### config.mk
export PLATFORM = ihp-sg13g2
export DESIGN_NAME = keypad_scanner
export DESIGN_NICKNAME = d
export VERILOG_FILES = /design/src/rtl/calc_pkg.sv /design/src/rtl/keypad_debounce.sv /design/src/rtl/keypad_scanner.sv
export SDC_FILE = /design/constraint.sdc
export NUM_CORES = 1
export LEC_CHECK = 0
export BUFFER_PORTS_ARGS = -buffer_cell sg13g2_buf_2
export CAP_MARGIN = 20
export CORE_ASPECT_RATIO = 0.8
export CORE_MARGIN = 20
export CORE_UTILIZATION = 55
export CTS_CLUSTER_SIZE = 6
export DETAILED_ROUTE_END_ITERATION = 8
export HOLD_SLACK_MARGIN = 0.05
export PLACE_DENSITY_LB_ADDON = 0.1
export SLEW_MARGIN = 25
export SYNTH_ARGS = -nofsm -noshare
export SYNTH_HDL_FRONTEND = slang
export SYNTH_HIERARCHICAL = 1
export SYNTH_SLANG_ARGS = --single-unit
### constraint.sdc
create_clock -name clk -period 2.3 [get_ports clk]
set_input_delay 0.46 -clock clk [delete_from_list [all_inputs] [get_ports clk]]
set_output_delay 0.46 -clock clk [all_outputs]
set_load 0.1 [all_outputs]
### src/rtl/calc_pkg.sv
// Shared key/character definitions for the keypad front end and the calculator FSM.
// Also carries the scanner state type and the key-vector helpers.
package calc_pkg;

  localparam logic [7:0] CH_0     = 8'h30;
  localparam logic [7:0] CH_1     = 8'h31;
  localparam logic [7:0] CH_2     = 8'h32;
  localparam logic [7:0] CH_3     = 8'h33;
  localparam logic [7:0] CH_4     = 8'h34;
  localparam logic [7:0] CH_5     = 8'h35;
  localparam logic [7:0] CH_6     = 8'h36;
  localparam logic [7:0] CH_7     = 8'h37;
  localparam logic [7:0] CH_8     = 8'h38;
  localparam logic [7:0] CH_9     = 8'h39;
  localparam logic [7:0] CH_PLUS  = 8'h2B;
  localparam logic [7:0] CH_MINUS = 8'h2D;
  localparam logic [7:0] CH_MUL   = 8'h2A;
  localparam logic [7:0] CH_EQ    = 8'h3D;
  localparam logic [7:0] CH_CLR   = 8'h43;

  localparam logic [3:0] KEY_SPARE = 4'd15;

  typedef enum logic [1:0] {
    S_IDLE     = 2'd0,
    S_EMIT     = 2'd1,
    S_WAIT_REL = 2'd2
  } kp_state_t;

  // Key index is row*4 + col; the spare position maps to NUL.
  function automatic logic [7:0] keymap(input logic [3:0] idx);
    case (idx)
      4'd0:    keymap = CH_1;
      4'd1:    keymap = CH_2;
      4'd2:    keymap = CH_3;
      4'd3:    keymap = CH_PLUS;
      4'd4:    keymap = CH_4;
      4'd5:    keymap = CH_5;
      4'd6:    keymap = CH_6;
      4'd7:    keymap = CH_MINUS;
      4'd8:    keymap = CH_7;
      4'd9:    keymap = CH_8;
      4'd10:   keymap = CH_9;
      4'd11:   keymap = CH_MUL;
      4'd12:   keymap = CH_CLR;
      4'd13:   keymap = CH_0;
      4'd14:   keymap = CH_EQ;
      default: keymap = 8'h00;
    endcase
  endfunction

  function automatic logic [3:0] key_index(input logic [15:0] v);
    key_index = 4'd0;
    for (int i = 0; i < 16; i++) begin
      key_index = v[i] ? 4'(i) : key_index;
    end
  endfunction

endpackage

### src/rtl/keypad_debounce.sv
// Frame-level debouncer: a key vector becomes stable only after DEBOUNCE_CNT
// consecutive identical full-scan frames.
module keypad_debounce
  import calc_pkg::*;
#(
  parameter int DEBOUNCE_CNT = 20
) (
  input  logic        clk,
  input  logic        rst,
  input  logic        i_frame_done,
  input  logic [15:0] i_frame,
  output logic [15:0] o_stable
);

  localparam int MW = $clog2(DEBOUNCE_CNT + 1);
  localparam logic [MW-1:0] MATCH_MAX = MW'(DEBOUNCE_CNT);

  logic [15:0]   r_prev;
  logic [15:0]   r_stable;
  logic [MW-1:0] r_match;
  logic [MW-1:0] w_match_nxt;

  // Any difference from the previous frame restarts the run; the run saturates.
  always_comb begin
    if (i_frame != r_prev) begin
      w_match_nxt = MW'(1);
    end else if (r_match >= MATCH_MAX) begin
      w_match_nxt = MATCH_MAX;
    end else begin
      w_match_nxt = r_match + MW'(1);
    end
  end

  always_ff @(posedge clk or posedge rst) begin
    if (rst) begin
      r_prev   <= 16'h0000;
      r_match  <= MW'(0);
      r_stable <= 16'h0000;
    end else if (i_frame_done) begin
      r_prev  <= i_frame;
      r_match <= w_match_nxt;
      if (w_match_nxt == MATCH_MAX) begin
        r_stable <= i_frame;
      end else begin
        r_stable <= r_stable;
      end
    end else begin
      r_stable <= r_stable;
    end
  end

  assign o_stable = r_stable;

endmodule

### src/rtl/keypad_scanner.sv
// 4x4 active-low keypad scanner: row drive, column synchroniser, frame assembly,
// debounce and a press FSM emitting one btn_valid/btn_char per accepted key.
module keypad_scanner
  import calc_pkg::*;
#(
  parameter int SCAN_DIV     = 1000,
  parameter int DEBOUNCE_CNT = 20
) (
  input  logic       clk,
  input  logic       rst,
  input  logic [3:0] key_col,
  output logic [3:0] key_row,
  output logic       btn_valid,
  output logic [7:0] btn_char,
  output logic       key_held
);

  localparam int DW = $clog2(SCAN_DIV);
  localparam logic [DW-1:0] DWELL_LAST = DW'(SCAN_DIV - 1);

  logic [3:0]    r_col_s1;
  logic [3:0]    r_col_s2;
  logic [DW-1:0] r_dwell;
  logic [1:0]    r_row;
  logic [3:0]    r_key_row;
  logic [15:0]   r_raw;
  logic          r_btn_valid;
  logic [7:0]    r_btn_char;
  logic          r_key_held;
  kp_state_t     r_state;
  kp_state_t     w_state_nxt;
  logic          w_dwell_end;
  logic          w_frame_done;
  logic [15:0]   w_frame;
  logic [15:0]   w_stable;
  logic          w_one_key;
  logic [3:0]    w_idx;
  logic          w_emit;
  logic [7:0]    w_char;

  always_ff @(posedge clk or posedge rst) begin
    if (rst) begin
      r_col_s1 <= 4'hF;
      r_col_s2 <= 4'hF;
    end else begin
      r_col_s1 <= key_col;
      r_col_s2 <= r_col_s1;
    end
  end

  assign w_dwell_end  = (r_dwell == DWELL_LAST);
  assign w_frame_done = w_dwell_end && (r_row == 2'd3);

  // Sample on the last dwell cycle so the sync chain has settled on the current row.
  always_ff @(posedge clk or posedge rst) begin
    if (rst) begin
      r_dwell   <= DW'(0);
      r_row     <= 2'd0;
      r_key_row <= 4'b1110;
      r_raw     <= 16'h0000;
    end else if (w_dwell_end) begin
      r_dwell                    <= DW'(0);
      r_row                      <= r_row + 2'd1;
      r_key_row                  <= {r_key_row[2:0], r_key_row[3]};
      r_raw[{r_row, 2'b00} +: 4] <= ~r_col_s2;
    end else begin
      r_dwell <= r_dwell + DW'(1);
    end
  end

  // The row-3 nibble is still in flight on the frame_done cycle.
  always_comb begin
    w_frame        = r_raw;
    w_frame[15:12] = ~r_col_s2;
  end

  keypad_debounce #(
    .DEBOUNCE_CNT(DEBOUNCE_CNT)
  ) u_debounce (
    .clk         (clk),
    .rst         (rst),
    .i_frame_done(w_frame_done),
    .i_frame     (w_frame),
    .o_stable    (w_stable)
  );

  assign w_one_key = (w_stable != 16'h0000) && ((w_stable & (w_stable - 16'h0001)) == 16'h0000);
  assign w_idx     = key_index(w_stable);

  always_ff @(posedge clk or posedge rst) begin
    if (rst) begin
      r_state <= S_IDLE;
    end else begin
      r_state <= w_state_nxt;
    end
  end

  always_comb begin
    w_state_nxt = r_state;
    case (r_state)
      S_IDLE: begin
        if (w_stable == 16'h0000) begin
          w_state_nxt = S_IDLE;
        end else if (w_one_key && (w_idx != KEY_SPARE)) begin
          w_state_nxt = S_EMIT;
        end else begin
          w_state_nxt = S_WAIT_REL;
        end
      end
      S_EMIT: w_state_nxt = S_WAIT_REL;
      S_WAIT_REL: begin
        if (w_stable == 16'h0000) begin
          w_state_nxt = S_IDLE;
        end else begin
          w_state_nxt = S_WAIT_REL;
        end
      end
      default: w_state_nxt = S_IDLE;
    endcase
  end

  always_comb begin
    w_emit = (r_state == S_EMIT);
    w_char = keymap(w_idx);
  end

  always_ff @(posedge clk or posedge rst) begin
    if (rst) begin
      r_btn_valid <= 1'b0;
      r_btn_char  <= 8'h00;
      r_key_held  <= 1'b0;
    end else begin
      r_btn_valid <= w_emit;
      r_key_held  <= |w_stable;
      if (w_emit) begin
        r_btn_char <= w_char;
      end else begin
        r_btn_char <= r_btn_char;
      end
    end
  end

  assign key_row   = r_key_row;
  assign btn_valid = r_btn_valid;
  assign btn_char  = r_btn_char;
  assign key_held  = r_key_held;

endmodule
### Word level (Yosys, flattened, before mapping)

Memory sizes are Yosys's and may differ from the RTL's. A register that Yosys moved wholly into a read port is not among the register bits.
Cells that the tools add are included.

| word-level totals | value |
|---|---|
| output and inout port bits | 14 |
| bits of input ports | 6 |
| ROM bits | 112 |
| register bits | 89 |
| memories kept | 1 |

Memory list:

| memory | depth | width | read ports | clocked after memory_dff | wr ports | line | text |
|---|---|---|---|---|---|---|---|
| (no name shown) | 16 | 7 | 1 | 1 | 0 | calc_pkg.sv:31 | `case (idx)` |

| operators by class | value |
|---|---|
| add/sub/neg operators | 5 |
| bitwise gates (word level) | 2 |
| equality and inequality tests | 7 |
| mux-type cells | 23 |
| shift-type cells | 2 |
| reductions and logical operators | 9 |
| order comparisons | 1 |

Operators with widths:

| operator | count |
|---|---|
| $logic_not 16->1 | 2 |
| $mux 4 | 8 |
| $and 16x16->16 | 1 |
| $bwmux 16 | 1 |
| $ne 16x16->1 | 1 |
| $reduce_bool 16->1 | 1 |
| $reduce_or 16->1 | 1 |
| $shift 4x6->16 const A | 1 |
| $shiftx 4x6->16 | 1 |
| $sub 16x1->16 const B | 1 |
| $mux 3 | 4 |
| $add 10x1->10 const B | 1 |
| $eq 10x10->1 const B | 1 |
| $mux 10 | 1 |
| $mux 2 | 5 |
| $mux 5 | 2 |
| $neg 4->6 | 1 |
| $pmux 2 s3 | 1 |
| $add 5x1->5 const B | 1 |
| $eq 5x5->1 const B | 1 |
| $ge 5x5->1 const B | 1 |
| $eq 2x2->1 const B | 2 |
| $ne 4x4->1 const B | 1 |
| $not 4->4 | 1 |
| other kinds (6) | 8 |

### Logic depth before layout (Yosys ltp)

Gate-level depths: netlist (run 1).

| depth | value |
|---|---|
| depth in word-level cells | 20 |
| gate-level depth with buffers | 11 |
| gate-level depth less buffers | 10 |

### Cells and area by module

Netlist (run 1), hierarchy kept.

By module, submodules not included:

| module | times used | area an instance (um2) | cells an instance | sequential area each (um2) |
|---|---|---|---|---|
| keypad_scanner | 1 | 4156.6 | 235 | 2302.5 |
| keypad_debounce | 1 | 3011.9 | 124 | 1812.6 |

### Worst setup path after synthesis (run 1)

No wires, ideal clock.

| timing | value |
|---|---|
| kind | reg2reg |
| from | register r_dwell[0] |
| to | register u_debounce.r_prev[4] |
| period minus slack after synthesis | 1.868 ns |
| cell stages (with the launch flop) | 10 |
| path buffers | 3 |
| library setup time | 0.122 ns |
| data required time | 2.178 ns |
| path slack | 0.432 ns |
| arrival | 1.746 ns |
| path through | dfrbpq_1 > and3_2 > and4_1 > nand2_2 > nor3_2 > buf_1 > and3_1 > buf_1 > buf_1 > mux2_1 |

| on the way | value |
|---|---|
| cells in the longest elaborated chain, start to end | 2 |

Ends and longest elaborated chain:

| element | line | text |
|---|---|---|
| from (decl) | keypad_scanner.sv:23 | `logic [DW-1:0] r_dwell;` |
| from (signal assigned) | keypad_scanner.sv:67 | `r_dwell <= r_dwell + DW'(1);` |
| $eq 10x10->1 | keypad_scanner.sv:51 | `assign w_dwell_end = (r_dwell == DWELL_LAST);` |
| $logic_and 1x1->1 | keypad_scanner.sv:52 | `assign w_frame_done = w_dwell_end && (r_row == 2'd3);` |
| via w_frame_done | keypad_scanner.sv:33 | `logic w_frame_done;` |
| to (signal assigned) | keypad_debounce.sv:40 | `r_prev <= i_frame;` |
| to (decl) | keypad_debounce.sv:18 | `logic [15:0] r_prev;` |

The timed path passes the listed nets, and every way through them passes these cells.
A chain may end at the register's enable or synchronous reset.

### Final worst setup path (run 1)

| timing | value |
|---|---|
| from | register r_dwell[0] |
| to | register u_debounce.r_stable[10] (netlist: u_debounce/o_stable[10]) |

| on the way | value |
|---|---|
| cells in the longest elaborated chain, start to end | 3 |

Ends and longest elaborated chain:

| element | line | text |
|---|---|---|
| $eq 10x10->1 | keypad_scanner.sv:51 |  |
| $logic_and 1x1->1 | keypad_scanner.sv:52 |  |
| via w_frame_done | keypad_scanner.sv:33 |  |
| $reduce_and 2->1 (no source line) | - |  |
| to (signal assigned) | keypad_debounce.sv:43 | `r_stable <= i_frame;` |
| to (signal assigned) | keypad_debounce.sv:45 | `r_stable <= r_stable;` |
| to (signal assigned) | keypad_debounce.sv:48 | `r_stable <= r_stable;` |
| to (decl) | keypad_debounce.sv:19 | `logic [15:0] r_stable;` |

The timed path passes the listed nets, and every way through them passes these cells.

==> impl_metrics.toml, run 1 <==
[floorplanning]
die_area_mm2 = 0.02382
n_tap_cell = 0
fp.dieH_um = 142.1
initial_core_util_pct = 57.34
core_area_mm2 = 0.01250
num_io_pins = 20
fp.dieW_um = 167.6
rows = 26

[global_routing]
grt_util_all_layers_pct = 6.308
gr-total-overflow = 0
grt_antenna_before_repair = 0
grt_pass1_vias = 2822
grt_pass1_wl_um = 17100
grt_max_degree = 17

[synthesis]
ys_seq_elements = 84
syn-cell-area_mm2 = 0.007169
syn-instance-count = 359
synth_area_per_cell_um2 = 19.97
seq_area_frac_synth_pct = 57.40
synthDistinctLibCells = 34
synth.net_count = 365
ys.flop_type = "dfrbpq_1"
yosysWarningCount = 18

[route]
via_count = 2676
drt-pass1-iter-count = 4
routedWlPerCell_um = 25.12
drc = 0
drtIter0Drc = 116
ant_nets = 0
wirelength_um = 10480
viasPerCell = 6.417

[pwr]
ir_worst_vdd_mv = 4.558
clockPowerShare_pct = 31.6
p_comb_share_pct = 1.1
p_seq_share_pct = 67.3
fin_total_pwr_mw = 2.931
netSwitchingPower_uw = 415.2
powerDensity_mw_per_mm2 = 373.3
leakagePower_nw = 335.9
p_sw_share_pct = 14.16
p_int_mw = 2.516

[clocking]
postCtsSetupRepairBufs = 0
htree_num_levels = 4
cts_resized = 0
cts.sinks = 84
cts_tree = "done"
root_buffer = "buf_4"
cts_buffer_depth = 2
cts.clk_slew.worst_paths_ps = 30
cts_buffers = 17
clk_latency_ps = 340
cts_hold_buf = 0

[setup_path]
worst_setup_path_end_kind = "register"
arrival_ps = 2240
cp_top_family = "simple AND/OR/NAND/NOR gates"
max_stage_delay_ps = 260
worst_ep_required_time_ps = 2520
crit_path_frequent_cell = "nand2_2"
critical_path_class = "reg -> reg"
critPathLaunchType = "register"
path_buf_inv = 2
cp_cell_sequence = "and3_2, and4_1, nand2_2, nor3_2, and3_1, inv_1, a21oi_1, nand2_2, buf_1, mux2_2"
cp_slowest_cell = "and3_1"
cp_max_fo = 8

[sta]
fin_crit_sh_pct = 87.80
fmax_mhz = 495.2
clock_skew_ps = 3.770
rsz0062_at_grt = "no"
setup_viol = 0
worst_pin_slew_ps = 424.9
setup_tns_ps = 0
drv_fanout = 1
finalHoldViolations = 0
fin_crit_ps = 2020
maxSlewHeadroom_pct = 83.06
slew_viol_final = 0

[placed_design]
place_congestion = 0.4849
placed_cells = 388
port_buffers = 18
dp_hpwl_um = 7555

[status]
status = "complete, but fails checks"
failed_checks = "fanout limit"

[finish]
layout.cells.non_filler = 417
drive_gt1_share_pct = 11.99
area_growth_syn_to_layout_pct = 9.542
final_cell_mix = "dfrbpq_1, mux2_1, inv_1"
final_common_cell = "dfrbpq_1"
nNetsFinal = 413
antenna_cells = 0
fillerInstances = 618
fin_util_pct = 62.82

[min_path]
worst_hold_path_type = "reg -> reg"

[job]
maxCapViolations = 0
-- metrics by stage --
step | worst slack, ps | hold WS [ps] | instance area [µm²]
floorplan | 432.5 | 183.6 | 7169
global placement | 377.2 | 184.4 | 7395
detailed placement | 286.3 | 184.2 | 7395
CTS | 279.2 | 193.7 | 7853
global route | 158.5 | 195.9 | 7853
finish | 280.5 | 193.4 | 7853
-- sequential cells by signal, summed over array words and instances (netlist names) --
name and cells:
btn_char 7, btn_valid 1, key_held 1, key_row 4, r_col_s1 4, r_col_s2 4, r_dwell 10, r_raw 12
r_row 2, r_state 2, u_debounce/o_stable 16, u_debounce/r_match 5, u_debounce/r_prev 16
-- cell type report --
cell class | instances | area (µm²) | share of cell area, %
inverter | 26 | 141.5 | 1.802
multi-input combinational | 237 | 2807 | 35.74
sequential | 84 | 4115 | 52.40
timing repair buffer | 40 | 324.8 | 4.136
clock inverter | 12 | 65.32 | 0.8318
tie | 1 | 7.258 | 0.09242
clock buffer | 17 | 391.9 | 4.991
-- synthesized netlist by cell type, drive strengths merged, types with 6 or more instances --
library cell / instances / area, µm²
nor3: 10 / 105.2
buf: 11 / 97.98
dfrbpq: 84 / 4115
nand4: 9 / 97.98
o21ai: 28 / 254.0
nor2: 18 / 130.6
nand2: 23 / 174.2
nor4: 9 / 119.8
a21oi: 18 / 163.3
nand2b: 7 / 63.50
mux2: 46 / 847.3
inv: 26 / 141.5
nor2b: 6 / 54.43
xnor2: 19 / 275.8
-- layer usage --
| layer | track usage, % | vias to the layer above | wire, µm |
|---|---|---|---|
| Metal1 | - | 1428 | - |
| Metal2 | 15.48 | 1214 | 5386 |
| Metal3 | 10.39 | 32 | 4977 |
| Metal4 | 0.03933 | 2 | 106 |
| Metal5 | 0 | - | 4 |
-- final timing paths --
path	startpoint	end	slack (ps)	depth (start not counted)
setup / recovery	r_dwell[0]$_DFF_PP0_	u_debounce/o_stable[10]$_DFFE_PP0P_	280	10
hold / removal	r_col_s1[2]$_DFF_PP1_	r_col_s2[2]$_DFF_PP1_	190	0
setup reg to reg	r_dwell[0]$_DFF_PP0_	u_debounce/o_stable[10]$_DFFE_PP0P_	280	10
hold reg to reg	r_col_s1[2]$_DFF_PP1_	r_col_s2[2]$_DFF_PP1_	190	0
max in group asynchronous	rst	r_raw[11]$_DFFE_PP0P_	1290	4
min in group asynchronous	rst	r_col_s2[3]$_DFF_PP1_	430	2
-- power groups by stage --
stage / Combinational (mW) / Sequential, mW / Clock, mW
final: 0.0333 / 1.97 / 0.925
after global routing: 0.0370 / 1.97 / 0.997
after CTS: 0.0342 / 1.97 / 0.942
after detailed placement: 0.0340 / 1.99 / 0
after global placement: 0.0331 / 1.99 / 0
after floorplan: 0.0202 / 1.99 / 0
-- cell families (layout without fill, tap and decap cells) --
| logic type | after synthesis | count (layout) | synth area share (%) |
|---|---|---|---|
| compound gates | 56 | 56 | 7.515 |
| xor+xnor | 24 | 24 | 4.860 |
| buf+inv | 37 | 95 | 3.341 |
| flops | 84 | 84 | 57.40 |
| mux | 46 | 46 | 11.82 |
| other cells | 1 | 1 | 0.1012 |
| simple gates | 111 | 111 | 14.96 |
No activity file was read; power rests on OpenSTA's default activity.
==> inputs of run 2 (changes only) <==
- ABC_AREA: unset -> 1
==> impl_metrics.toml, run 2 <==
[clocking]
root_buffer = "buf_4"
htree_num_levels = 4
cts_hold_buf = 0
cts.clk_slew.worst_paths_ps = 40
clk_latency_ps = 340
cts_buffers = 17
cts_buffer_depth = 2
cts.sinks = 84
postCtsSetupRepairBufs = 0
cts_tree = "done"
cts_resized = 0

[global_routing]
grt_max_degree = 17
grt_pass1_vias = 3112
grt_antenna_before_repair = 0
grt_util_all_layers_pct = 6.762
gr-total-overflow = 0
grt_pass1_wl_um = 18400

[synthesis]
syn-instance-count = 434
synth.net_count = 440
yosysMostFrequentCell = "dfrbpq_1"
ys.flop_type = "dfrbpq_1"
synth_area_per_cell_um2 = 16.89
synth_area_leaders = "dfrbpq_1, nand2_1, nand2_2"
synth_area_leader_cell = "dfrbpq_1"
yosys.area.top_type_share_pct = 56.14
syn-cell-area_mm2 = 0.007330
yosysWarningCount = 18
seq_area_frac_synth_pct = 56.14
ys_seq_elements = 84
synthTopCellsByCount = "dfrbpq_1, nand2_1, inv_1"
synthDistinctLibCells = 29

[setup_path]
cp_cell_sequence = "nand2_1, nor2b_2, nand3_1, nor3_1, nand2_2, nor2_2, buf_1, buf_1, nand4_1, nand2_1"
endpoint = "u_debounce/o_stable[0]$_DFFE_PP0P_"
worst_ep_required_time_ps = 2520
cp_top_family = "simple AND/OR/NAND/NOR gates"
crit_start = "r_dwell[0]$_DFF_PP0_"
max_stage_delay_ps = 260
critical_path_class = "reg -> reg"
worst_setup_path_end_kind = "register"
r2r_end = "u_debounce/o_stable[0]$_DFFE_PP0P_"
cp_slowest_cell = "nand3_1"
cp_max_fo = 7
critPathLaunchType = "register"
worst_r2r_startpoint = "r_dwell[0]$_DFF_PP0_"
cp.depth = 10
reg2reg_depth = 10
r2r_slack_ps = 520
arrival_ps = 2000
path_buf_inv = 2

[floorplanning]
num_io_pins = 20
die_area_mm2 = 0.02422
n_tap_cell = 0
fp.dieW_um = 169.1
rows = 26
core_area_mm2 = 0.01264
initial_core_util_pct = 57.98
fp.dieH_um = 143.3

[finish]
antenna_cells = 0
drive_gt1_share_pct = 15.49
nNetsFinal = 493
final_common_cell = "dfrbpq_1"
final_cell_mix = "dfrbpq_1, nand2_1, inv_1"
fillerInstances = 634
area_growth_syn_to_layout_pct = 9.356
stdcell_area_mm2 = 0.008016

[placed_design]
postPlaceCellArea_mm2 = 0.007559
place_congestion = 0.4815
dp_hpwl_um = 8605
port_buffers = 18

[route]
via_count = 2905
wirelength_um = 11190
drc = 0
drt-pass1-iter-count = 4
viasPerCell = 5.845
routedWlPerCell_um = 22.52
drtIter0Drc = 138
ant_nets = 0

[pwr]
p_int_mw = 2.517
p_seq_share_pct = 67.2
clockPowerShare_pct = 31.5
p_comb_share_pct = 1.3
netSwitchingPower_uw = 415.9
p_sw_share_pct = 14.18
ir_worst_vdd_mv = 4.574
powerDensity_mw_per_mm2 = 365.9
leakagePower_nw = 332.2

[sta]
setup_viol = 0
clock_skew_ps = 3.606
finalHoldViolations = 0
worst_pin_slew_ps = 268.7
fin_crit_sh_pct = 77.45
maxSlewHeadroom_pct = 89.28
fin_crit_ps = 1781
fmax_mhz = 561.4
slew_viol_final = 0
drv_fanout = 1
setup_tns_ps = 0
rsz0062_at_grt = "no"

[min_path]
worst_hold_path_type = "reg -> reg"

[job]
maxCapViolations = 0

[status]
status = "complete, but fails checks"
failed_checks = "fanout limit"
[run 2: changes by cell type after synthesis, moves of 5 or more]
cell / previous run / this run
a22oi_1: 5 / 0
inv_1: 26 / 49
mux2_1: 39 / 16
mux2_2: 7 / 0
nand2_1: 21 / 77
nand2_2: 2 / 29
nand2b_1: 7 / 2
nand3_1: 5 / 17
nand4_1: 9 / 17
nor2_1: 18 / 30
nor2_2: 0 / 6
nor2b_1: 6 / 0
nor4_1: 7 / 1
[run 2: how the worst min path moves through the flow]
| stage | startpoint | end | slack, ps | depth (start not counted) |
|---|---|---|---|---|
| after floorplan | r_col_s1[0]$_DFF_PP1_ | r_col_s2[0]$_DFF_PP1_ | 180 | 0 |
| after global placement | r_col_s1[2]$_DFF_PP1_ | r_col_s2[2]$_DFF_PP1_ | 180 | 0 |
| after detailed placement | r_col_s1[3]$_DFF_PP1_ | r_col_s2[3]$_DFF_PP1_ | 180 | 0 |
| after CTS | r_col_s1[3]$_DFF_PP1_ | r_col_s2[3]$_DFF_PP1_ | 190 | 0 |
| after global routing | key_col[3] | r_col_s1[3]$_DFF_PP1_ | 190 | 2 |
| final | r_col_s1[3]$_DFF_PP1_ | r_col_s2[3]$_DFF_PP1_ | 190 | 0 |
[run 2: final cells by class]
| class | count | area [µm²] | area share (%) |
|---|---|---|---|
| clock inverter | 12 | 65.32 | 0.8148 |
| tie | 1 | 7.258 | 0.09054 |
| sequential | 84 | 4115 | 51.34 |
| multi-input combinational | 285 | 2781 | 34.70 |
| clock buffer | 17 | 391.9 | 4.889 |
| inverter | 52 | 288.5 | 3.599 |
| timing repair buffer | 46 | 366.5 | 4.572 |
[run 2: cells by family (layout without fill, tap and decap cells)]
kind of cell,count (synthesis),after routing,share of synthesized area [%]
simple gates,195,195,23.00
flops,84,84,56.14
buf+inv,64,127,5.817
compound gates,52,52,6.634
xor+xnor,22,22,4.356
mux,16,16,3.960
other cells,1,1,0.09901
[run 2: per-stage QoR]
| stage | util (%) | std cells | hold slack, ps | total power, mW | setup slack (ps) |
|---|---|---|---|---|---|
| finish | 63.40 | 497 | 192.4 | 2.933 | 518.7 |
| global route | 63.40 | 497 | 188.0 | 3.008 | 275.4 |
| CTS | 63.40 | 497 | 194.0 | 2.952 | 465.8 |
| detailed placement | 59.79 | 468 | 184.5 | 2.031 | 494.0 |
| global placement | 59.79 | 468 | 184.8 | 2.030 | 668.3 |
| floorplan | - | 434 | 183.6 | 2.016 | 752.0 |
[run 2: worst reg2reg max path, stage delays in order, from the launching register on]
cell and delay (ps):
dfrbpq_1 200, nand2_1 100, nor2b_2 90, nand3_1 260, nor3_1 250, nand2_2 100
nor2_2 120, buf_1 160, buf_1 170, nand4_1 150, nand2_1 60
[run 2: power by group through the flow]
| stage | Combinational [mW] | Sequential, mW | Clock [mW] |
|---|---|---|---|
| detailed placement | 0.0384 | 1.99 | 0 |
| global placement | 0.0378 | 1.99 | 0 |
| floorplan | 0.0243 | 1.99 | 0 |
| CTS | 0.0387 | 1.97 | 0.942 |
| finish | 0.0379 | 1.97 | 0.923 |
| global route | 0.0428 | 1.97 | 0.994 |
[run 2: routing by layer]
metal	routed length, µm	GRT usage [%]	share of wire [%]
Metal5	2	0	0.018
Metal4	107	0	0.96
Metal3	5687	12.50	51
Metal2	5396	14.78	48
==> inputs of run 3 (changes only) <==
- clock period: 2.3 -> 1.75 ns (I/O delays scaled with it)
==> impl_metrics.toml, run 3 (synthesis gave the netlist of run 2 again) <==
[setup_path]
critPathLaunchType = "register"
max_stage_delay_ps = 200
cp_max_fo = 8
worst_ep_required_time_ps = 1960
crit_path_frequent_cell = "buf_1"
worst_setup_path_end_kind = "register"
crit_start = "r_dwell[0]$_DFF_PP0_"
critical_path_class = "reg -> reg"
cp_top_family = "simple AND/OR/NAND/NOR gates"
path_buf_inv = 4
cp_slowest_cell = "dfrbpq_1"
cp_cell_sequence = "nand2_1, nor2b_2, nand3_1, nor3_2, buf_1, buf_1, buf_2, inv_1, nor2_1, nor3_1"
arrival_ps = 1740
worst_r2r_startpoint = "r_dwell[0]$_DFF_PP0_"

[finish]
fin_util_pct = 63.73
area_growth_syn_to_layout_pct = 9.926
nNetsFinal = 497
final_common_cell = "dfrbpq_1"
antenna_cells = 0
drive_gt1_share_pct = 16.17
final_cell_mix = "dfrbpq_1, nand2_1, inv_1"

[sta]
fin_crit_sh_pct = 87.19
setup_tns_ps = 0
fmax_mhz = 655.4
rsz0062_at_grt = "no"
worst_pin_slew_ps = 276.2
maxSlewHeadroom_pct = 88.98
finalHoldViolations = 0
fin_crit_ps = 1526
layout_setup_ws_ps = 224.2
slew_viol_final = 0
clock_skew_ps = 12.05
drv_fanout = 1
setup_viol = 0

[pwr]
ir_worst_vdd_mv = 7.166
leakagePower_nw = 327.8
powerDensity_mw_per_mm2 = 478.7

[route]
wirelength_um = 11340
metal3_length_um = 5799
drtIter0Drc = 145
drc = 0
drt-pass1-iter-count = 4
viasPerCell = 5.862
highest_layer = "Metal4"
routedWlPerCell_um = 22.64
via_count = 2937
wl_metal2_um = 5427
ant_nets = 0
wl_metal4_um = 115

[placed_design]
port_buffers = 18
dp_slack_ps = 103.2
place_congestion = 0.4793
dp_hpwl_um = 8746

[global_routing]
gr-total-overflow = 0
grt_pass1_vias = 3090
grt_pass1_wl_um = 18530
grt_util_all_layers_pct = 6.758
grt_max_degree = 17
grt_antenna_before_repair = 0

[min_path]
worst_hold_path_type = "in -> reg"
hp-start = "key_col[1]"

[floorplanning]
rows = 26
num_io_pins = 20
n_tap_cell = 0
initial_core_util_pct = 57.98
fp.dieH_um = 143.3
core_area_mm2 = 0.01264
die_area_mm2 = 0.02422
fp.dieW_um = 169.1

[clocking]
cts_hold_buf = 0
cts.sinks = 84
root_buffer = "buf_4"
cts_buffer_depth = 2
clk_latency_ps = 340
cts.clk_slew.worst_paths_ps = 30
htree_num_levels = 4
cts_tree = "done"
cts_buffers = 17

[status]
failed_checks = "fanout limit"
status = "complete, but fails checks"

[job]
maxCapViolations = 0
## run 3: cell count changes in the layout (fill, tap and decap cells not counted), sizes merged
cell | previous run | this run
buf | 63 | 67
## run 3: timing repair
action,CTS,global route
setup endpoints to repair,0,15
resized for setup,0,2
hold endpoints to repair,0,0
setup buffers,0,0
## run 3: worst paths after layout
| check | end | slack (ps) | depth (start not counted) |
|---|---|---|---|
| worst min register to register | r_col_s2[2]$_DFF_PP1_ | 200 | 0 |
| worst max register to register | u_debounce/r_match[1]$_DFFE_PP0P_ | 220 | 10 |
| worst max-delay path | u_debounce/r_match[1]$_DFFE_PP0P_ | 220 | 10 |
| max in group asynchronous | u_debounce/o_stable[2]$_DFFE_PP0P_ | 950 | 4 |
| worst min-delay path | r_col_s1[1]$_DFF_PP1_ | 120 | 2 |
| min in group asynchronous | r_raw[5]$_DFFE_PP0P_ | 370 | 2 |
## run 3: cell type report
cell class	count	area [µm²]
clock buffer	17	391.9
clock inverter	12	65.32
fill	642	4585
inverter	52	288.5
multi-input combinational	285	2789
sequential	84	4115
tie	1	7.258
timing repair buffer	50	401.0
## run 3: through the flow
stage | power [mW] | hold WS (ps) | instances | area, µm²
after floorplan | 2.650 | 183.6 | 434 | 7330
after detailed placement | 2.670 | 186.7 | 472 | 7591
after global placement | 2.668 | 184.5 | 472 | 7591
final | 3.857 | 117.1 | 501 | 8058
after global routing | 3.951 | 85.09 | 501 | 8058
after CTS | 3.876 | 106.7 | 501 | 8049
## run 3: per-layer routing
layer / global-route usage, % / up-vias
Metal3: 12.48 / 31
Metal2: 14.78 / 1319
Metal4: 0 / 0
Metal1: - / 1587
Metal5: 0 / -
## run 3: power breakdown
part           internal [mW]  switching [mW]
registers               2.59         0.00462
logic                 0.0119          0.0388
clock network          0.709           0.506
